Note: the PDK is modified. The flow below ran on ASAP7 with modified .lib files, in which the cells' delays, pin capacitances and power were randomly rescaled. The results are therefore not those of the original ASAP7. The other PDK files (.lef, .gds, wire RC) are unchanged.

[src/rtl/voice_scheduler_pkg.sv]
// Shared constants and FSM state type for the voice scheduler.
package conFFTi;

  localparam int unsigned NUM_VOICES = 4;
  localparam int unsigned SAMPLE_W   = 16;

  typedef enum logic [1:0] {
    IDLE,
    ISSUE,
    WAIT,
    DONE
  } sched_state_t;

endpackage

[src/rtl/voice_scheduler_next_voice_finder.sv]
// Priority encoder: lowest enabled voice index at or above start within the snapshot mask.
module next_voice_finder #(
  parameter int unsigned NUM_VOICES = 4,
  localparam int unsigned IDX_W = (NUM_VOICES > 1) ? $clog2(NUM_VOICES) : 1
) (
  input  logic [NUM_VOICES-1:0] mask,
  input  logic [IDX_W-1:0]      start,
  output logic                  found,
  output logic [IDX_W-1:0]      idx
);

  always_comb begin
    found = 1'b0;
    idx   = '0;
    for (int unsigned i = 0; i < NUM_VOICES; i++) begin
      if (!found && mask[i] && (i >= 32'(start))) begin
        found = 1'b1;
        idx   = IDX_W'(i);
      end
    end
  end

endmodule

[src/rtl/voice_scheduler.sv]
// Per-frame voice scheduler: serialises enabled voices onto a shared datapath and sums the mix.
// VOICE_SCHEDULER_SKIP_IDLE_EN skips disabled voices in zero cycles instead of one slot each.
module voice_scheduler
  import conFFTi::*;
#(
  parameter int unsigned NUM_VOICES = conFFTi::NUM_VOICES,
  parameter int unsigned SAMPLE_W   = conFFTi::SAMPLE_W,
  localparam int unsigned IDX_W = (NUM_VOICES > 1) ? $clog2(NUM_VOICES) : 1
) (
  input  logic                       clk,
  input  logic                       reset,
  input  logic                       sample_tick,
  input  logic [NUM_VOICES-1:0]      notes_en,
  input  logic [NUM_VOICES*7-1:0]    notes,
  input  logic [NUM_VOICES*7-1:0]    velocities,
  output logic                       ds_req_valid,
  input  logic                       ds_req_ready,
  output logic [IDX_W-1:0]           ds_req_voice,
  output logic [6:0]                 ds_req_note,
  output logic [6:0]                 ds_req_velocity,
  input  logic                       ds_resp_valid,
  input  logic signed [SAMPLE_W-1:0] ds_resp_sample,
  output logic                       mix_valid,
  output logic signed [SAMPLE_W+1:0] mix_sample,
  output logic                       busy,
  output logic                       overrun
);

  localparam logic [IDX_W-1:0] LastIdx = IDX_W'(NUM_VOICES - 1);

  sched_state_t               state_q, state_d;
  logic [IDX_W-1:0]           idx_q, idx_d;
  logic [NUM_VOICES-1:0]      en_q;
  logic [NUM_VOICES*7-1:0]    notes_q, vel_q;
  logic signed [SAMPLE_W+1:0] acc_q, acc_d, mix_q;
  logic                       overrun_q;

  logic             found;
  logic [IDX_W-1:0] found_idx, cur_idx;
  logic             cur_en, last;

  next_voice_finder #(
    .NUM_VOICES(NUM_VOICES)
  ) u_finder (
    .mask (en_q),
    .start(idx_q),
    .found(found),
    .idx  (found_idx)
  );

`ifdef VOICE_SCHEDULER_SKIP_IDLE_EN
  assign cur_idx = found_idx;
  assign cur_en  = found;
`else
  // Fixed slot order: only the current slot is considered.
  assign cur_idx = idx_q;
  assign cur_en  = found && (found_idx == idx_q);
`endif

  assign last = (idx_q == LastIdx);

  always_comb begin
    state_d      = state_q;
    idx_d        = idx_q;
    acc_d        = acc_q;
    ds_req_valid = 1'b0;
    unique case (state_q)
      IDLE: begin
        if (sample_tick) begin
          state_d = ISSUE;
          idx_d   = '0;
          acc_d   = '0;
        end
      end
      ISSUE: begin
        if (cur_en) begin
          ds_req_valid = 1'b1;
          if (ds_req_ready) begin
            idx_d   = cur_idx;
            state_d = WAIT;
          end
        end else begin
`ifdef VOICE_SCHEDULER_SKIP_IDLE_EN
          state_d = DONE;
`else
          if (last) state_d = DONE;
          else      idx_d   = idx_q + 1'b1;
`endif
        end
      end
      WAIT: begin
        if (ds_resp_valid) begin
          acc_d = acc_q + (SAMPLE_W + 2)'(ds_resp_sample);
          if (last) begin
            state_d = DONE;
          end else begin
            idx_d   = idx_q + 1'b1;
            state_d = ISSUE;
          end
        end
      end
      DONE:    state_d = IDLE;
      default: state_d = IDLE;
    endcase
  end

  always_ff @(posedge clk or posedge reset) begin
    if (reset) begin
      state_q   <= IDLE;
      idx_q     <= '0;
      en_q      <= '0;
      notes_q   <= '0;
      vel_q     <= '0;
      acc_q     <= '0;
      mix_q     <= '0;
      overrun_q <= 1'b0;
    end else begin
      state_q   <= state_d;
      idx_q     <= idx_d;
      acc_q     <= acc_d;
      overrun_q <= sample_tick && (state_q != IDLE);
      if (state_q == IDLE && sample_tick) begin
        en_q    <= notes_en;
        notes_q <= notes;
        vel_q   <= velocities;
      end
      // Latch the final sum as DONE is entered so it is valid alongside mix_valid.
      if (state_d == DONE && state_q != DONE) mix_q <= acc_d;
    end
  end

  assign ds_req_voice    = cur_idx;
  assign ds_req_note     = notes_q[32'(cur_idx) * 7 +: 7];
  assign ds_req_velocity = vel_q[32'(cur_idx) * 7 +: 7];
  assign mix_valid       = (state_q == DONE);
  assign mix_sample      = mix_q;
  assign busy            = (state_q != IDLE);
  assign overrun         = overrun_q;

endmodule
[config.mk]
export PLATFORM = asap7
export DESIGN_NAME = voice_scheduler
export DESIGN_NICKNAME = d
export VERILOG_FILES = /design/src/rtl/voice_scheduler_pkg.sv /design/src/rtl/voice_scheduler_next_voice_finder.sv /design/src/rtl/voice_scheduler.sv
export SDC_FILE = /design/constraint.sdc
export NUM_CORES = 1
export LEC_CHECK = 0
export BUFFER_PORTS_ARGS = -buffer_cell BUFx2_ASAP7_75t_R
export CAP_MARGIN = 20
export CORE_AREA = 1 1 13.5 13.7
export CORNER = TC
export DETAILED_ROUTE_END_ITERATION = 6
export DIE_AREA = 0 0 14.5 14.7
export HOLD_SLACK_MARGIN = 5.0
export PLACE_DENSITY = 0.87
export SYNTH_ARGS = -nofsm -noshare
export SYNTH_HDL_FRONTEND = slang
export SYNTH_HIERARCHICAL = 1
export SYNTH_MINIMUM_KEEP_SIZE = 0
export SYNTH_SLANG_ARGS = --single-unit
export TC_NLDM_LIB_FILES = /design/modified/asap7sc7p5t_AO_RVT_TT_nldm_211120.lib /design/modified/asap7sc7p5t_INVBUF_RVT_TT_nldm_220122.lib /design/modified/asap7sc7p5t_OA_RVT_TT_nldm_211120.lib /design/modified/asap7sc7p5t_SIMPLE_RVT_TT_nldm_211120.lib /design/modified/asap7sc7p5t_SEQ_RVT_TT_nldm_220123.lib
[constraint.sdc]
# times in ps, capacitances in fF
create_clock -name clk -period 725 [get_ports clk]
set_input_delay 108.75 -clock clk [delete_from_list [all_inputs] [get_ports clk]]
set_output_delay 108.75 -clock clk [all_outputs]
set_load 0.5 [all_outputs]
[asap7_excerpts/config.mk]
# From asap7/config.mk (excerpt)
# The design's config.mk overrides what is set with ?=.
export DONT_USE_CELLS          = *x1p*_ASAP7* *xp*_ASAP7*
export DONT_USE_CELLS          += SDF* ICG*
export IO_PLACER_H             ?= M4
export IO_PLACER_V             ?= M5
export PLACE_DENSITY ?= 0.60
export MIN_ROUTING_LAYER       ?= M2
export MIN_CLK_ROUTING_LAYER   ?= M4
export MAX_ROUTING_LAYER       ?= M7
[asap7_excerpts/tech.lef]
# From asap7/lef/asap7_tech_1x_201209.lef (excerpt)
LAYER M2
  TYPE ROUTING ;
  DIRECTION HORIZONTAL ;
  WIDTH 0.018 ;
  PITCH 0.045 0.036 ;
END M2
LAYER M3
  TYPE ROUTING ;
  DIRECTION VERTICAL ;
  PITCH 0.036 ;
  WIDTH 0.018 ;
END M3
LAYER M4
  TYPE ROUTING ;
  DIRECTION HORIZONTAL ;
  PITCH 0.048 ;
  WIDTH 0.024 ;
END M4
LAYER M5
  TYPE ROUTING ;
  DIRECTION VERTICAL ;
  PITCH 0.048 ;
  WIDTH 0.024 ;
END M5
LAYER M6
  TYPE ROUTING ;
  DIRECTION HORIZONTAL ;
  PITCH 0.064 ;
  WIDTH 0.032 ;
END M6
LAYER M7
  TYPE ROUTING ;
  DIRECTION VERTICAL ;
  PITCH 0.064 ;
  WIDTH 0.032 ;
  TYPE ROUTING ;
  DIRECTION VERTICAL ;
END M7
# From asap7/lef/asap7sc7p5t_28_R_1x_220121a.lef (excerpt)
SITE asap7sc7p5t
  CLASS CORE ;
  SIZE 0.054 BY 0.270 ;
END asap7sc7p5t
[asap7_excerpts/setRC.tcl]
# From asap7/setRC.tcl (excerpt)
# kohm/um and fF/um, for estimates until the routed wires are extracted.
set_layer_rc -layer M2 -resistance 4.62311E-02 -capacitance 1.84542E-01
set_layer_rc -layer M3 -resistance 3.63251E-02 -capacitance 1.53955E-01
set_layer_rc -layer M4 -resistance 2.03083E-02 -capacitance 1.89434E-01
set_layer_rc -layer M5 -resistance 1.93005E-02 -capacitance 1.71593E-01
set_layer_rc -layer M6 -resistance 1.18619E-02 -capacitance 1.76146E-01
set_layer_rc -layer M7 -resistance 1.25311E-02 -capacitance 1.47030E-01
set_wire_rc -signal -resistance 3.23151E-02 -capacitance 1.73323E-01
set_wire_rc -clock -resistance 5.13971E-02 -capacitance 1.44549E-01
[asap7_excerpts/modified/cells.lib]
/* modified .lib (not the original values) */
/* An excerpt, not the whole library; the values are the modified ones that the flow read. It holds,
   for a selection of cell families, the type with the most total area after synthesis (run 1). It
   also covers part of the worst setup path after layout (run 1). Some of that path's arcs have
   their delay table, with only the index points near the path's slews and loads. Where several
   tables fit an arc's edges, the slowest sets its delay; tables that set no delay on this path are
   left out. The other tables are samples, cut to their first index points. Units and nominal
   conditions, the same in each file, are given once. Everything else is left out. */
/* /design/modified/asap7sc7p5t_AO_RVT_TT_nldm_211120.lib (modified) */
library (asap7sc7p5t_AO_RVT_TT_nldm_211120) {
  delay_model : table_lookup;
  capacitive_load_unit (1,ff);
  leakage_power_unit : "1pW";
  time_unit : "1ps";
  voltage_unit : "1V";
  input_threshold_pct_fall : 50;
  input_threshold_pct_rise : 50;
  nom_voltage : 0.7;
  output_threshold_pct_fall : 50;
  output_threshold_pct_rise : 50;
  slew_lower_threshold_pct_fall : 10;
  slew_lower_threshold_pct_rise : 10;
  slew_upper_threshold_pct_fall : 90;
  slew_upper_threshold_pct_rise : 90;
  lu_table_template (delay_template_7x7_x1) {
    variable_1 : input_net_transition;
    variable_2 : total_output_net_capacitance;
  }
  cell (AO21x1_ASAP7_75t_R) {
    area : 0.08748;
    leakage_power () {
      value : 95.8531;
    }
    pin (Y) {
      direction : output;
      function : "(A1 * A2) + (B)";
      timing () {
        related_pin : "A2";
        timing_sense : positive_unate;
        timing_type : combinational;
        cell_rise (delay_template_7x7_x1) {
          index_1 ("160, 320");
          index_2 ("0.72, 1.44");
          values ( \
            "40.726, 44.5074", \
            "50.6025, 54.8958" \
          );
        }
      }
    }
    pin (A1) {
      direction : input;
      capacitance : 0.561585;
    }
    pin (A2) {
      direction : input;
      capacitance : 0.57572;
    }
    pin (B) {
      direction : input;
      capacitance : 0.576444;
    }
  }
}
/* /design/modified/asap7sc7p5t_INVBUF_RVT_TT_nldm_220122.lib (modified) */
library (asap7sc7p5t_INVBUF_RVT_TT_nldm_211120) {
  lu_table_template (delay_template_7x7_x1) {
    variable_1 : input_net_transition;
    variable_2 : total_output_net_capacitance;
  }
  cell (BUFx2_ASAP7_75t_R) {
    area : 0.0729;
    leakage_power () {
      value : 128.24;
    }
    pin (Y) {
      direction : output;
      function : "A";
      timing () {
        related_pin : "A";
        timing_sense : positive_unate;
        timing_type : combinational;
        cell_rise (delay_template_7x7_x1) {
          index_1 ("5, 10");
          index_2 ("1.44, 2.88, 5.76");
          values ( \
            "13.8827, 16.6007, 21.4986", \
            "15.3399, 18.0009, 22.9885" \
          );
        }
      }
    }
    pin (A) {
      direction : input;
      capacitance : 0.657163;
    }
  }
  cell (INVx1_ASAP7_75t_R) {
    area : 0.04374;
    leakage_power () {
      value : 86.97;
    }
    pin (Y) {
      direction : output;
      function : "!A";
      timing () {
        related_pin : "A";
        timing_sense : negative_unate;
        timing_type : combinational;
        cell_fall (delay_template_7x7_x1) {
          index_1 ("80, 160, 320");
          index_2 ("11.52, 23.04");
          values ( \
            "55.1093, 85.178", \
            "74.6247, 108.938", \
            "100.989, 147.767" \
          );
        }
      }
    }
    pin (A) {
      direction : input;
      capacitance : 0.725316;
    }
  }
}
/* /design/modified/asap7sc7p5t_OA_RVT_TT_nldm_211120.lib (modified) */
library (asap7sc7p5t_OA_RVT_TT_nldm_211120) {
  lu_table_template (delay_template_7x7_x1) {
    variable_1 : input_net_transition;
    variable_2 : total_output_net_capacitance;
  }
  power_lut_template (power_template_7x7_x1) {
    variable_1 : input_transition_time;
    variable_2 : total_output_net_capacitance;
  }
  cell (OA21x2_ASAP7_75t_R) {
    area : 0.10206;
    leakage_power () {
      value : 192.048;
    }
    pin (Y) {
      direction : output;
      function : "(A1 * B) + (A2 * B)";
      timing () {
        related_pin : "A1";
        timing_sense : positive_unate;
        timing_type : combinational;
        cell_rise (delay_template_7x7_x1) {
          index_1 ("5, 10");
          index_2 ("1.44, 2.88, 5.76");
          values ( \
            "20.1935, 23.7242, 29.8523", \
            "21.6495, 25.1778, 31.2983" \
          );
        }
      }
      internal_power () {
        related_pin : "B";
        when : "(!A1 * A2)";
        rise_power (power_template_7x7_x1) {
          index_1 ("5, 10");
          index_2 ("1.44, 2.88");
          values ( \
            "0.303789, 0.318469", \
            "0.297312, 0.31155" \
          );
        }
      }
    }
    pin (A1) {
      direction : input;
      capacitance : 0.615699;
    }
    pin (A2) {
      direction : input;
      capacitance : 0.649229;
    }
    pin (B) {
      direction : input;
      capacitance : 0.635646;
    }
  }
}
/* /design/modified/asap7sc7p5t_SIMPLE_RVT_TT_nldm_211120.lib (modified) */
library (asap7sc7p5t_SIMPLE_RVT_TT_nldm_211120) {
  lu_table_template (delay_template_7x7_x1) {
    variable_1 : input_net_transition;
    variable_2 : total_output_net_capacitance;
  }
  power_lut_template (power_template_7x7_x1) {
    variable_1 : input_transition_time;
    variable_2 : total_output_net_capacitance;
  }
  cell (AND2x2_ASAP7_75t_R) {
    area : 0.08748;
    leakage_power () {
      value : 175.25;
    }
    pin (Y) {
      direction : output;
      function : "(A * B)";
    }
    pin (A) {
      direction : input;
      capacitance : 0.671823;
    }
    pin (B) {
      direction : input;
      capacitance : 0.731588;
    }
  }
  cell (AND4x1_ASAP7_75t_R) {
    area : 0.10206;
    pin (Y) {
      direction : output;
      function : "(A * B * C * D)";
      timing () {
        related_pin : "C";
        timing_sense : positive_unate;
        timing_type : combinational;
        cell_fall (delay_template_7x7_x1) {
          index_1 ("10, 20, 40, 80");
          index_2 ("1.44, 2.88");
          values ( \
            "18.8286, 23.4521", \
            "22.0949, 26.7338", \
            "27.4441, 32.1573", \
            "34.6771, 39.5219" \
          );
        }
      }
    }
    pin (A) {
      direction : input;
      capacitance : 0.826522;
    }
    pin (B) {
      direction : input;
      capacitance : 0.768004;
    }
    pin (C) {
      direction : input;
      capacitance : 0.763533;
    }
    pin (D) {
      direction : input;
      capacitance : 0.789213;
    }
  }
  cell (MAJx2_ASAP7_75t_R) {
    area : 0.13122;
    leakage_power () {
      value : 251.7;
    }
    pin (Y) {
      direction : output;
      function : "(A * B) + (A * C) + (B * C)";
      timing () {
        related_pin : "A";
        timing_sense : positive_unate;
        timing_type : combinational;
        cell_rise (delay_template_7x7_x1) {
          index_1 ("5, 10");
          index_2 ("1.44, 2.88, 5.76");
          values ( \
            "15.4826, 18.23, 22.8947", \
            "16.5365, 19.2784, 23.943" \
          );
        }
      }
    }
    pin (A) {
      direction : input;
      capacitance : 0.723118;
    }
    pin (B) {
      direction : input;
      capacitance : 1.36453;
    }
    pin (C) {
      direction : input;
      capacitance : 1.1604;
    }
  }
  cell (NAND2x1_ASAP7_75t_R) {
    area : 0.08748;
    leakage_power () {
      value : 154.188;
    }
    pin (Y) {
      direction : output;
      function : "(!A) + (!B)";
      timing () {
        related_pin : "B";
        timing_sense : negative_unate;
        timing_type : combinational;
        cell_rise (delay_template_7x7_x1) {
          index_1 ("80, 160");
          index_2 ("11.52, 23.04");
          values ( \
            "84.1522, 132.108", \
            "114.744, 164.604" \
          );
        }
      }
      internal_power () {
        related_pin : "B";
        rise_power (power_template_7x7_x1) {
          index_1 ("5, 10, 20");
          index_2 ("0.72, 1.44");
          values ( \
            "0.222979, 0.231849", \
            "0.214207, 0.221157", \
            "0.205529, 0.210817" \
          );
        }
      }
    }
    pin (A) {
      direction : input;
      capacitance : 0.990183;
    }
    pin (B) {
      direction : input;
      capacitance : 0.990331;
    }
  }
  cell (NOR3x1_ASAP7_75t_R) {
    area : 0.16038;
    leakage_power () {
      value : 77.7594;
    }
    pin (Y) {
      direction : output;
      function : "(!A * !B * !C)";
      timing () {
        related_pin : "A";
        timing_sense : negative_unate;
        timing_type : combinational;
        cell_rise (delay_template_7x7_x1) {
          index_1 ("5, 10, 20");
          index_2 ("0.72, 1.44");
          values ( \
            "7.51395, 9.9639", \
            "8.61828, 11.1362", \
            "10.5837, 13.4792" \
          );
        }
      }
    }
    pin (A) {
      direction : input;
      capacitance : 1.8027;
    }
    pin (B) {
      direction : input;
      capacitance : 1.75115;
    }
    pin (C) {
      direction : input;
      capacitance : 1.69222;
    }
  }
  cell (OR2x2_ASAP7_75t_R) {
    area : 0.08748;
    leakage_power () {
      value : 205.755;
    }
    pin (Y) {
      direction : output;
      function : "(A) + (B)";
      timing () {
        related_pin : "A";
        timing_sense : positive_unate;
        timing_type : combinational;
        cell_rise (delay_template_7x7_x1) {
          index_1 ("5, 10, 20");
          index_2 ("1.44, 2.88, 5.76");
          values ( \
            "15.5128, 18.3414, 23.4015", \
            "16.9919, 19.8339, 24.8963", \
            "19.8153, 22.6206, 27.6809" \
          );
        }
      }
    }
    pin (A) {
      direction : input;
      capacitance : 0.597926;
    }
    pin (B) {
      direction : input;
      capacitance : 0.614502;
    }
  }
  cell (TIEHIx1_ASAP7_75t_R) {
    area : 0.04374;
    leakage_power () {
      value : 1.09604;
    }
    pin (H) {
      direction : output;
      function : "1";
    }
  }
  cell (XNOR2x2_ASAP7_75t_R) {
    area : 0.16038;
    leakage_power () {
      value : 350.075;
    }
    pin (Y) {
      direction : output;
      function : "(A * B) + (!A * !B)";
    }
    pin (A) {
      direction : input;
      capacitance : 1.25472;
    }
    pin (B) {
      direction : input;
      capacitance : 1.21305;
    }
  }
  cell (XOR2x2_ASAP7_75t_R) {
    area : 0.16038;
    pin (Y) {
      direction : output;
      function : "(A * !B) + (!A * B)";
      timing () {
        related_pin : "B";
        timing_sense : negative_unate;
        timing_type : combinational;
        when : "A";
        cell_fall (delay_template_7x7_x1) {
          index_1 ("20, 40, 80");
          index_2 ("1.44, 2.88, 5.76");
          values ( \
            "32.5958, 35.8557, 41.4973", \
            "36.2241, 39.4841, 45.1226", \
            "41.1813, 44.4731, 50.1131" \
          );
        }
      }
    }
    pin (A) {
      direction : input;
      capacitance : 1.18788;
    }
    pin (B) {
      direction : input;
      capacitance : 1.25392;
    }
  }
}
/* /design/modified/asap7sc7p5t_SEQ_RVT_TT_nldm_220123.lib (modified) */
library (asap7sc7p5t_SEQ_RVT_TT_nldm_220123) {
  lu_table_template (delay_template_7x7) {
    variable_1 : input_net_transition;
    variable_2 : total_output_net_capacitance;
  }
  power_lut_template (passive_power_template_7x1) {
    variable_1 : input_transition_time;
  }
  cell (DFFASRHQNx1_ASAP7_75t_R) {
    area : 0.37908;
    leakage_power () {
      value : 366.465;
    }
    pin (QN) {
      direction : output;
      function : "IQN";
      timing () {
        related_pin : "CLK";
        timing_sense : non_unate;
        timing_type : rising_edge;
        cell_rise (delay_template_7x7) {
          index_1 ("10, 20, 40");
          index_2 ("11.52, 23.04");
          values ( \
            "90.4006, 129.963", \
            "93.3066, 132.735", \
            "98.083, 137.646" \
          );
        }
      }
    }
    pin (CLK) {
      direction : input;
      capacitance : 0.629543;
      internal_power () {
        when : "(!D * !RESETN * !SETN * !QN)";
        rise_power (passive_power_template_7x1) {
          index_1 ("5, 10");
          values ( \
            "0.419212, 0.41465" \
          );
        }
      }
    }
    pin (D) {
      direction : input;
      capacitance : 0.763883;
    }
    pin (RESETN) {
      direction : input;
      capacitance : 1.00611;
    }
    pin (SETN) {
      direction : input;
      capacitance : 1.46805;
    }
    ff (IQN,IQNN) {
      clear : "!SETN";
      clocked_on : "CLK";
      next_state : "!D";
      preset : "!RESETN";
    }
  }
}
(results with the modified .lib)
== Word level (Yosys, flattened, before mapping) ==
Cells that the tools add are included.
Widths: inputs -> output; s select.
Storage, ports and cells
  register bits: 101
  bits in latches: 0
  memory bits (writable): 0
  ROM bits: 0
  input bits: 81
  word-level logic and storage cells: 67
  memories kept: 0
Operators by class
  $add $sub $neg: 2
  $mul: 1
  divide/modulo/power cells: 0
  order comparisons: 3
  eq/ne operators: 10
  shift-type cells: 2
  multiplexer cells: 24
  bitwise gates (word level): 0
  reductions and logical operators: 17
Operators with widths (count)
  $shiftx 28x6->7: 2
  $mux 18: 2
  $pmux 18 s2: 1
  $mux 2: 12
  $add 18x16->18: 1
  $logic_and 1x1->1: 10
  $eq 2x2->1 const B: 4
  $ne 2x2->1 const B: 4
  $pmux 2 s4: 1
  $mux 1: 7
  $pmux 2 s3: 1
  $mul 2x3->5 const B: 1
  $ge 1x2->1 const A: 2
  $reduce_and 4->1: 1
  $logic_not 1->1: 3
  $reduce_bool 3->1: 1
  $add 2x1->2 const B: 1
  $eq 2x1->1 const B: 1
  $eq 2x2->1: 1
  $ge 2x2->1 const A: 1
  $logic_not 2->1: 1
  $reduce_bool 2->1: 1

== Longest topological paths before layout ==
Gate-level depths: netlist (run 1).
  depth after elaboration: 20
  depth in mapped cells: 16
  mapped depth without buffers: 12

== Hierarchy ==
The synthesis (run 1) kept the hierarchy.
Modules (own cells, without submodules)
  voice_scheduler: instances 1, cells an instance 692, area each 94.697 sq um, seq. area each 38.287 sq um
  next_voice_finder: instances 1, cells an instance 14, area each 1.356 sq um, seq. area each 0.000 sq um

== Worst setup path before layout (run 1) ==
No wires, ideal clock.
  kind: register to register
  start: reg idx_q[0], in the netlist ds_req_voice[0]
  end: reg mix_q[9], in the netlist mix_sample[9]
  setup time: 21.3 ps
  data arrival time: 448.2 ps
  path slack: 255.4 ps
  stages on the path, launching flop included: 16
  path buffers: 4
  period minus slack after synthesis: 469.6 ps
  cells stage by stage: DFFASRHQNx1 BUFx2 INVx1 BUFx2 INVx1 AO21x1 AOI22x1 XOR2x2 AND4x1 AO21x1 AO21x1 BUFx3 AND2x2 BUFx3 AND4x1 AO221x1
Between the ends
  word-level cells in the longest chain between the ends: 20
  elaborated cells on any way between the ends: 29
  classes of those cells: 3 x order compare; 3 x eq/ne; 12 x mux; 11 x reduce/logical
Ends and longest elaborated chain
  start, declared: RTL line voice_scheduler.sv:32  | logic [IDX_W-1:0] idx_q, idx_d;
  start signal, assigned: RTL line voice_scheduler.sv:119  | idx_q <= idx_d;
  $ge 1x2->1: RTL line voice_scheduler_next_voice_finder.sv:16  | if (!found && mask[i] && (i >= 32'(start))) begin
  $logic_and 1x1->1: RTL line voice_scheduler_next_voice_finder.sv:16
  $mux 1: RTL line voice_scheduler_next_voice_finder.sv:16
  $logic_not 1->1: RTL line voice_scheduler_next_voice_finder.sv:16
  $logic_and 1x1->1 (2 in a row): RTL line voice_scheduler_next_voice_finder.sv:16
  $mux 1: RTL line voice_scheduler_next_voice_finder.sv:16
  $logic_not 1->1: RTL line voice_scheduler_next_voice_finder.sv:16
  $logic_and 1x1->1 (2 in a row): RTL line voice_scheduler_next_voice_finder.sv:16
  [3 not listed]
  $mux 2 (*): RTL line voice_scheduler_next_voice_finder.sv:16
  net found_idx[1]: RTL line voice_scheduler.sv:39  | logic [IDX_W-1:0] found_idx, cur_idx;
  $eq 2x2->1 (*): RTL line voice_scheduler.sv:57  | assign cur_en = found && (found_idx == idx_q);
  $logic_and 1x1->1 (*): RTL line voice_scheduler.sv:57
  $mux 2 (*): RTL line voice_scheduler.sv:76  | if (cur_en) begin
  $pmux 2 s4 (*): RTL line voice_scheduler.sv:67  | unique case (state_q)
  $eq 2x2->1 (*): RTL line voice_scheduler.sv:128  | if (state_d == DONE && state_q != DONE) mix_q <= acc_d;
  $logic_and 1x1->1 (*): RTL line voice_scheduler.sv:128
  end signal, assigned: RTL line voice_scheduler.sv:115  | mix_q <= '0;
  end signal, assigned: RTL line voice_scheduler.sv:128
  end, declared: RTL line voice_scheduler.sv:35  | logic signed [SAMPLE_W+1:0] acc_q, acc_d, mix_q;
The timed path passes the listed nets; every way through them passes the cells marked *.
A chain may end at the register's enable or synchronous reset.

== Worst setup path after layout (run 1) ==
  start: reg idx_q[1], in the netlist ds_req_voice[1]
  end: reg mix_q[10], in the netlist mix_sample[10]
Same word-level chain as after synthesis.

== Use of the excerpt's cells after synthesis (run 1) ==
Instances and area
  DFFASRHQNx1: count 101, total area 38.287 sq um
  OA21x2: count 89, total area 9.083 sq um
  NAND2x1: count 74, total area 6.474 sq um
  AO21x1: count 72, total area 6.299 sq um
  INVx1: count 74, total area 3.237 sq um
  XNOR2x2: count 18, total area 2.887 sq um
  AND2x2: count 31, total area 2.712 sq um
  BUFx2: count 37, total area 2.697 sq um
  OR2x2: count 29, total area 2.537 sq um
  NOR3x1: count 8, total area 1.283 sq um
  AND4x1: count 9, total area 0.919 sq um
  XOR2x2: count 4, total area 0.642 sq um
  MAJx2: count 3, total area 0.394 sq um
  TIEHIx1: count 1, total area 0.044 sq um
  other types (28): count 156, total area 18.560 sq um
  total: count 706, total area 96.053 sq um

== Cell delays on the worst setup path of the routed design (run 1) ==
Loads are pin plus wire capacitance. Wire resistance can move a delay away from a plain table lookup.
Start of the path
  kind: register to register
  clock arrival at the launching flip-flop: 56.4 ps
Arc by arc
  DFFASRHQNx1: arc CLK to QN, edges rise to rise, input wire delay 0.0 ps, slew at the input 28.9 ps, fanout 17, load 13.18 fF, cell delay 99.1 ps
  INVx1: arc A to Y, edges rise to fall, input wire delay 1.7 ps, slew at the input 114.2 ps, fanout 18, load 14.52 fF, cell delay 70.3 ps
  AND2x2: arc A to Y, edges fall to fall, input wire delay 0.5 ps, slew at the input 99.3 ps, fanout 1, load 0.65 fF, cell delay 40.9 ps
  AO21x1: arc B to Y, edges fall to fall, input wire delay 0.0 ps, slew at the input 10.2 ps, fanout 1, load 1.08 fF, cell delay 25.3 ps
  AOI22x1: arc B1 to Y, edges fall to rise, input wire delay 0.1 ps, slew at the input 13.4 ps, fanout 1, load 1.37 fF, cell delay 18.6 ps
  XOR2x2: arc B to Y, edges rise to fall, input wire delay 0.1 ps, slew at the input 28.2 ps, fanout 3, load 3.18 fF, cell delay 37.8 ps
  AND4x1: arc C to Y, edges fall to fall, input wire delay 0.2 ps, slew at the input 21.7 ps, fanout 2, load 1.97 fF, cell delay 24.2 ps
  AO21x1: arc B to Y, edges fall to fall, input wire delay 0.1 ps, slew at the input 16.3 ps, fanout 1, load 0.68 fF, cell delay 25.1 ps
  AO21x1: arc A1 to Y, edges fall to fall, input wire delay 0.1 ps, slew at the input 10.2 ps, fanout 18, load 16.11 fF, cell delay 75.1 ps
  NAND2x1: arc B to Y, edges fall to rise, input wire delay 5.1 ps, slew at the input 130.9 ps, fanout 19, load 17.61 fF, cell delay 128.3 ps
  AO21x1: arc A2 to Y, edges rise to rise, input wire delay 2.2 ps, slew at the input 190.3 ps, fanout 1, load 1.03 fF, cell delay 44.2 ps
  AO211x2: arc B to Y, edges rise to rise, input wire delay 0.1 ps, slew at the input 18.3 ps, fanout 1, load 0.84 fF, cell delay 27.6 ps
At the end point
  data arrival time: 683.1 ps
  required time: 766.5 ps
  path slack: 83.4 ps

(results with the modified .lib)
==> results of run 1 <==
-- cell families after synthesis --
logic type / count (synthesis) / synth area share, %
other: 1 / 0.0455
AND/OR/NAND/NOR: 201 / 19.3
AO/OA/AOI/OAI: 259 / 29.4
flip-flops: 101 / 39.9
XOR/XNOR: 26 / 4.40
adder cells (fa/ha/maj): 3 / 0.410
buffers and inverters: 115 / 6.54
-- layer usage --
| layer | part of all wire [%] | track usage (%) | up-vias | wire [um] |
|---|---|---|---|---|
| M4 | 12 | 2.77 | 94 | 249 |
| M6 | 0 | 0 | 0 | 0 |
| M1 | - | - | 2696 | - |
| M2 | 34 | 27.9 | 3882 | 696 |
| M3 | 49 | 22.9 | 568 | 996 |
| M5 | 4.4 | 4.19 | 0 | 90 |
| M7 | 0 | 0 | - | 0 |
-- worst max-delay path: cells and delay by family, from the launching register on --
kind / cells / cell delay, ps
AO/OA/AOI/OAI: 6 / 216
flip-flops: 1 / 99
AND/OR/NAND/NOR: 3 / 193
buffers and inverters: 1 / 70
XOR/XNOR: 1 / 38
-- flip-flops by register name (all words and copies together) (netlist names) --
signal,flops
ds_req_voice,2
en_q,4
vel_q,28
notes_q,28
state_q,2
mix_sample,18
acc_q,18
overrun,1
-- synthesized netlist by cell type, drive strengths merged --
| master | n | share of area, % |
|---|---|---|
| OAI21 | 30 | 3.6 |
| AOI22 | 8 | 1.2 |
| AND3 | 20 | 1.8 |
| MAJ | 3 | 0.41 |
| AND4 | 10 | 1.1 |
| INV | 75 | 3.5 |
| NAND2 | 74 | 6.7 |
| TIEHI | 1 | 0.046 |
| AOI21 | 2 | 0.24 |
| AO211 | 1 | 0.24 |
| NAND3 | 1 | 0.17 |
| AO32 | 5 | 0.61 |
| OR2 | 30 | 2.8 |
| XOR2 | 4 | 0.67 |
| AO221 | 6 | 0.93 |
| OA22 | 4 | 0.61 |
| OA31 | 4 | 0.91 |
| XNOR2 | 22 | 3.7 |
| BUF | 40 | 3.1 |
| OA211 | 22 | 2.7 |
| DFFASRHQN | 101 | 40 |
| OA222 | 1 | 0.18 |
| OAI22 | 2 | 0.30 |
| NOR2 | 7 | 0.64 |
| OR5 | 2 | 0.24 |
| AND2 | 31 | 2.8 |
| AO22 | 9 | 1.2 |
| AOI211 | 1 | 0.18 |
| AO21 | 74 | 6.8 |
| AO31 | 1 | 0.24 |
| OR4 | 2 | 0.21 |
| AND5 | 1 | 0.12 |
| NOR3 | 8 | 1.3 |
| OA21 | 89 | 9.5 |
| OR3 | 15 | 1.4 |
-- per-stage QoR --
step | area [sq um] | cells | setup WS [ps] | hold slack [ps]
after floorplan | 100 | 806 | 255 | 50.7
after global placement | 109 | 979 | 118 | 54.6
after detailed placement | 109 | 979 | 101 | 55.7
after CTS | 111 | 994 | 94.6 | 54.7
after global routing | 111 | 994 | 66.1 | 55.9
final | 111 | 994 | 83.4 | 54.4
-- layout make-up --
type	count	area, sq um
Multi-Input combinational cell	489	51.4
Tie cell	101	4.42
Clock buffer	11	1.11
Inverter	75	3.35
Tap cell	92	2.68
Timing Repair Buffer	121	8.92
Sequential cell	101	38.3
Fill cell	807	43.9
Clock inverter	4	0.816
-- worst paths after layout --
path	depth (start not counted)	slack, ps	endpoint
hold / removal	1	54	acc_q[8]
min in group asynchronous	2	71	acc_q[6]
hold reg to reg	1	54	acc_q[8]
setup reg to reg	11	83	mix_sample[10]
max in group asynchronous	3	504	acc_q[5]
setup / recovery	11	83	mix_sample[10]
-- power by group --
group | internal (mW) | total [mW] | leakage, nW | switching [mW]
combinational | 0.480 | 0.792 | 65.0 | 0.312
clock | 0.0471 | 0.120 | 2.15 | 0.0725
sequential | 0.431 | 0.497 | 22.9 | 0.0659
total | 0.959 | 1.41 | 90.0 | 0.450
==> results_dict.tcl, run 1 <==
set metrics [dict create \
    post-route-util_pct 71.7 \
    rsz0062_at_grt "false" \
    h-tree-depth 3 \
    cts_root_buffer "BUFx4" \
    slowest_delay_ps 128 \
    wl_per_cell_um 2.05 \
    fp.dieArea_sq_um 213 \
    tightest_slew_ps 263 \
    max-cap-violations 0 \
    antenna_cells 0 \
    crit_chain "INVx1 -> AND2x2 -> AO21x1 -> AOI22x1 -> XOR2x2 -> AND4x1 -> AO21x1 -> AO21x1 -> NAND2x1 -> AO21x1 -> AO211x2" \
    drt_wl_total_mm 2.03 \
    io_pins 119 \
    final_cell_mix "119 x BUFx2, 101 x DFFASRHQNx1, 101 x TIEHIx1" \
    crit_required_ps 767 \
    min_period_over_period_pct 88.5 \
    cts_tree "built" \
    drc_errors 0 \
    slew_headroom_pct 17.9 \
    peakVddDrop_uv 3360 \
    core_sq_um 155 \
    clockBufferDepth 2 \
    finalClockSkew_ps 5.59 \
    setup_violations 0 \
    cts.sinks 101 \
    mostFrequentLayoutCell "BUFx2" \
    path_clk_slew_ps 29 \
    hpwl_mm 1.50 \
    finalWeightedCongestion 0.580 \
    start_util_pct 62.0 \
    grt_max_degree 105 \
    worstHoldStart "acc_q[8]" \
    critPathLaunchType "flip-flop" \
    end_kind "flip-flop" \
    die_h_um 14.7 \
    ctsResizeCount 0 \
    fmax_ghz 1.56 \
    drive_gt1_share_pct 38.8 \
    holdCritPathClass "flip-flop to flip-flop" \
    dr.pass1.iters 4 \
    finalHoldViolations 0 \
    grtUsageTotal_pct 11.8 \
    critPathSlowestCell "NAND2x1" \
    gr-total-overflow 0 \
    synth_seq_cells 101 \
    postSynthCellCount 706 \
    cp_max_fo 19 \
    ys_seq_area_share_pct 39.9 \
    power_density_nw_per_um2 12700 \
    p_leak_nw 90.0 \
    cts_buffers 9 \
    yosys_warnings 33 \
    grt_pass1_vias 6675 \
    grt_pass1_wl_mm 3.25 \
    crit_type "flip-flop to flip-flop" \
    die_w_um 14.5 \
    path_common_cell "AO21x1" \
    vias 7240 \
    netlist_area_sq_um 96.1 \
    status "finished clean" \
    synth_cell_types 42 \
    timing.rr.start "ds_req_voice[1]" \
    report.final.slew_viol_count 0 \
    clk_latency_ps 58 \
    synth_area_per_cell_sq_um 0.136 \
    arrival_ps 683 \
    post_drt_via_cell_ratio 7.28 \
    power_mw 1.41 \
    tns_ps 0 \
    dr.first_iter.drc_count 237 \
    cts_hold_buffers 0 \
    rows 46 \
    postCtsSetupBuffers 0 \
    fin_crit_ps 642 \
    syn_to_final_growth_pct 15.6 \
    ant_nets 0 \
    port-buffer-count 118 \
    startpoint "ds_req_voice[1]" \
    nets 979 \
]
Note: power is estimated with default switching activity, not from simulation.
==> run 2: changes to the inputs <==
REMOVE_ABC_BUFFERS = 1   (was not set)
(results with the modified .lib)
==> run 2 against run 1 <==
Compared with the run above: critical path type unchanged; critical path depth did not move; critical endpoint unchanged; largest power group unchanged; sequential share of layout area fell by 0.16 points; utilization rose by 0.33 points; non-clock buffer count rose by 2; cell area rose by 0.46%; combinational power barely moved; hold slack got worse by 2.7 ps; fmax rose by 2.8%; clock skew fell by 0.15 ps; die area did not move; clock power rose by 4%; setup slack improved by 18 ps.
==> results_dict.tcl, run 2 (synthesis results as in run 1) <==
set metrics [dict create \
    power_mw 1.41 \
    drc_errors 0 \
    fmax_ghz 1.60 \
    power_density_nw_per_um2 12700 \
    finalHoldViolations 0 \
    antenna_cells 0 \
    cts_hold_buffers 0 \
    fp.dieArea_sq_um 213 \
    arrival_ps 667 \
    cts_tree "built" \
    h-tree-depth 3 \
    crit_type "flip-flop to flip-flop" \
    cts.sinks 101 \
    fin_crit_ps 624 \
    die_h_um 14.7 \
    drive_gt1_share_pct 39.0 \
    path_clk_slew_ps 31 \
    tns_ps 0 \
    dr.pass1.iters 4 \
    cts_root_buffer "BUFx4" \
    core_sq_um 155 \
    mostFrequentLayoutCell "BUFx2" \
    report.final.slew_viol_count 0 \
    status "finished clean" \
    multi_input_area_sq_um 51.4 \
    start_util_pct 62.0 \
    grt_max_degree 105 \
    crit_required_ps 768 \
    cp_max_fo 19 \
    fillers 743 \
    finalClockSkew_ps 5.44 \
    port-buffer-count 118 \
    dr.first_iter.drc_count 252 \
    tightest_slew_ps 199 \
    max-cap-violations 0 \
    vias 7378 \
    clk_latency_ps 59 \
    stdcell_area_sq_um 112 \
    grt_pass1_vias 6720 \
    largestRegisters "notes_q (28), vel_q (28)" \
    critPathLaunchType "flip-flop" \
    rsz0062_at_grt "false" \
    min_period_over_period_pct 86.1 \
    ant_nets 0 \
    hpwl_mm 1.47 \
    nets 981 \
    grt_pass1_wl_mm 3.20 \
    rows 46 \
    gr-total-overflow 0 \
    syn_to_final_growth_pct 16.1 \
    slew_headroom_pct 37.8 \
    fin_ws_ps 101 \
    dpl_cell_area_sq_um 109 \
    ctsResizeCount 0 \
    finalWeightedCongestion 0.578 \
    setup_violations 0 \
    post_drt_via_cell_ratio 7.40 \
    end_kind "flip-flop" \
    holdCritPathClass "flip-flop to flip-flop" \
    die_w_um 14.5 \
    io_pins 119 \
    cts_buffers 9 \
    seq_area_sq_um 38.3 \
    grtUsageTotal_pct 11.6 \
    postCtsSetupBuffers 0 \
    peakVddDrop_uv 3500 \
    drt_wl_total_mm 2.06 \
    clockBufferDepth 2 \
    final_cell_mix "118 x BUFx2, 101 x DFFASRHQNx1, 101 x TIEHIx1" \
    dp_slack_ps 122 \
    p_leak_nw 90.9 \
    wl_per_cell_um 2.06 \
]
[run 2: cell types whose count changed in the layout (fill, tap and decap cells not counted), sizes merged]
cell,before,now
INV,77,79
CKINVDC,2,3
[run 2: final cells by class]
type                            instances  share of cell area [%]
Sequential cell                       101                    34.3
Tie cell                              101                    3.96
Clock inverter                          7                    1.20
Tap cell                               92                    2.41
Timing Repair Buffer                  123                    8.16
Clock buffer                            9                   0.824
Inverter                               75                    3.01
Multi-Input combinational cell        489                    46.1
[run 2: report_power, final]
part	internal, mW	switching (mW)
Clock	0.0467	0.0782
Sequential	0.431	0.0625
Combinational	0.480	0.314
[run 2: through the flow]
step                      cells  util (%)  hold WS (ps)
after floorplan             766         -          50.7
after global placement      981      70.5          52.6
after detailed placement    981      70.5          53.2
after CTS                   997      72.0          52.0
after global routing        997      72.0          53.2
final                       997      72.0          51.7
[run 2: path summary, 6_finish.rpt]
path                                  from              to  slack (ps)  cells past startpoint
setup / recovery           ds_req_voice[0]  mix_sample[10]         101                     11
setup reg to reg           ds_req_voice[0]  mix_sample[10]         101                     11
hold / removal              mix_sample[17]  mix_sample[17]          52                      1
min in group asynchronous            reset        acc_q[2]          83                      2
max in group asynchronous            reset  mix_sample[12]         478                      3
hold reg to reg             mix_sample[17]  mix_sample[17]          52                      1
[run 2: routing by layer]
layer	routed length (um)	global-route usage, %
M7	0	0
M6	0	0
M5	94	4.21
M4	246	2.36
M3	1040	23.8
M2	674	26.2
[run 2: worst max-delay path: stages (launching register included)]
cell and delay (ps):
DFFASRHQNx1 57, INVx1 82, INVx1 45, AO21x1 38
AOI22x1 20, XOR2x2 37, AND4x1 24, AO21x1 25
AO21x1 74, NAND2x1 125, AO21x1 43, AO211x2 28
==> run 3: changes to the inputs <==
RECOVER_POWER = 100   (was not set)
(results with the modified .lib)
==> run 3 against run 2 <==
Compared with the run above: the flow now finishes with violations (capacitance limit, slew limit); combinational power is essentially flat; clock skew grew 0.35 ps; critical endpoint unchanged; routed wire length down 0.29%.
==> results_dict.tcl, run 3 (synthesis results as in run 1) <==
set metrics [dict create \
    status "complete, but fails checks" \
    violations "capacitance limit, slew limit" \
    r2r_end "mix_sample[10]" \
    arrival_ps 664 \
    cts_buffers 9 \
    end_kind "flip-flop" \
    power_density_nw_per_um2 12700 \
    tns_ps 0 \
    crit_type "flip-flop to flip-flop" \
    io_pins 119 \
    min_period_over_period_pct 85.6 \
    startpoint "ds_req_voice[0]" \
    peakVddDrop_uv 3520 \
    core_sq_um 155 \
    syn_to_final_growth_pct 16.0 \
    critPathLaunchType "flip-flop" \
    final_cell_mix "121 x BUFx2, 101 x DFFASRHQNx1, 101 x TIEHIx1" \
    wl_per_cell_um 2.06 \
    grtUsageTotal_pct 11.6 \
    cts_root_buffer "BUFx4" \
    max-cap-violations 2 \
    vias 7330 \
    setup_violations 0 \
    rsz0062_at_grt "false" \
    timing.rr.start "ds_req_voice[0]" \
    rows 46 \
    fmax_ghz 1.61 \
    report.final.slew_viol_count 163 \
    grt_pass1_vias 6720 \
    drt_wl_total_mm 2.05 \
    post_drt_via_cell_ratio 7.35 \
    dpl_cell_area_sq_um 109 \
    drc_errors 0 \
    grt_max_degree 105 \
    crit_required_ps 768 \
    r2r_setup_slack_ps 105 \
    fp.dieArea_sq_um 213 \
    largestRegisters "notes_q (28), vel_q (28)" \
    grt_pass1_wl_mm 3.20 \
    h-tree-depth 3 \
    cts_hold_buffers 0 \
    dr.first_iter.drc_count 235 \
    clockBufferDepth 2 \
    cts_tree "built" \
    post-route-util_pct 71.9 \
    hpwl_mm 1.47 \
    gr-total-overflow 0 \
    dp_slack_ps 122 \
    port-buffer-count 118 \
    critPathSlowestCell "NAND2x1" \
    stdcell_area_sq_um 111 \
    finalClockSkew_ps 5.79 \
    fin_crit_ps 620 \
    antenna_cells 0 \
    fin_ws_ps 105 \
    ctsResizeCount 0 \
    cts.sinks 101 \
    slew_headroom_pct -65.8 \
    fillers 749 \
    drive_gt1_share_pct 38.8 \
    clk_latency_ps 59 \
    rr_worst_depth 11 \
    crit_chain "INVx1 -> INVx1 -> AO21x1 -> AOI22x1 -> XOR2x2 -> AND4x1 -> AO21x1 -> AO21x1 -> NAND2x1 -> AO21x1 -> AO211x2" \
    holdCritPathClass "flip-flop to flip-flop" \
    path_common_cell "AO21x1" \
    tightest_slew_ps 531 \
    slowest_delay_ps 125 \
    nets 981 \
    die_w_um 14.5 \
    dr.pass1.iters 4 \
    ant_nets 0 \
    die_h_um 14.7 \
    postCtsSetupBuffers 0 \
    finalHoldViolations 0 \
    power_mw 1.42 \
    start_util_pct 62.0 \
    mostFrequentLayoutCell "BUFx2" \
    path_clk_slew_ps 31 \
    p_leak_nw 90.5 \
    crit_path_end "mix_sample[10]" \
    cp_max_fo 19 \
    finalWeightedCongestion 0.578 \
]
## run 3: worst min-delay path by stage
stage / from / endpoint / slack, ps / cells after the start
2_1_floorplan: mix_sample[17] / mix_sample[17] / 51 / 1
3_3_place_gp: mix_sample[17] / mix_sample[17] / 53 / 1
3_5_place_dp: mix_sample[17] / mix_sample[17] / 53 / 1
4_1_cts: mix_sample[17] / mix_sample[17] / 52 / 1
5_1_grt: mix_sample[17] / mix_sample[17] / 53 / 1
6_report: mix_sample[17] / mix_sample[17] / 52 / 1
## run 3: metal layers
layer  wire, um  vias up  share of wire [%]  global-route usage [%]
M7            0        -                  0                       0
M6            0        0                  0                       0
M5           94        0                4.6                    4.21
M4          250       77                 12                    2.36
M3         1040      564                 51                    23.8
M2          669     3987                 33                    26.2
M1            -     2702                  -                       -
## run 3: power breakdown
group	total, mW	switching, mW	leakage [nW]	internal (mW)
registers	0.494	0.0624	22.9	0.432
logic	0.796	0.314	64.9	0.483
clock network	0.125	0.0786	2.75	0.0467
total	1.42	0.455	90.5	0.961
## run 3: per-stage QoR
stage               hold slack, ps  cells
finish                        51.8    997
global placement              52.6    981
floorplan                     50.7    766
CTS                           52.0    997
detailed placement            53.2    981
global route                  53.2    997
## run 3: area by class of cell
class / instances / area [sq um] / share of cell area [%]
tap: 92 / 2.68 / 2.41
clock inverter: 7 / 1.34 / 1.20
timing repair buffer: 123 / 9.00 / 8.08
multi-input combinational: 489 / 51.4 / 46.2
inverter: 75 / 3.32 / 2.98
tie: 101 / 4.42 / 3.97
sequential: 101 / 38.3 / 34.4
clock buffer: 9 / 0.919 / 0.825
## run 3: critical path, delay by kind of cell (launching register included)
family                 cells  cell delay (ps)
XOR/XNOR                   1               37
AND/OR/NAND/NOR            2              149
buffers and inverters      2              125
AO/OA/AOI/OAI              6              227
flip-flops                 1               56
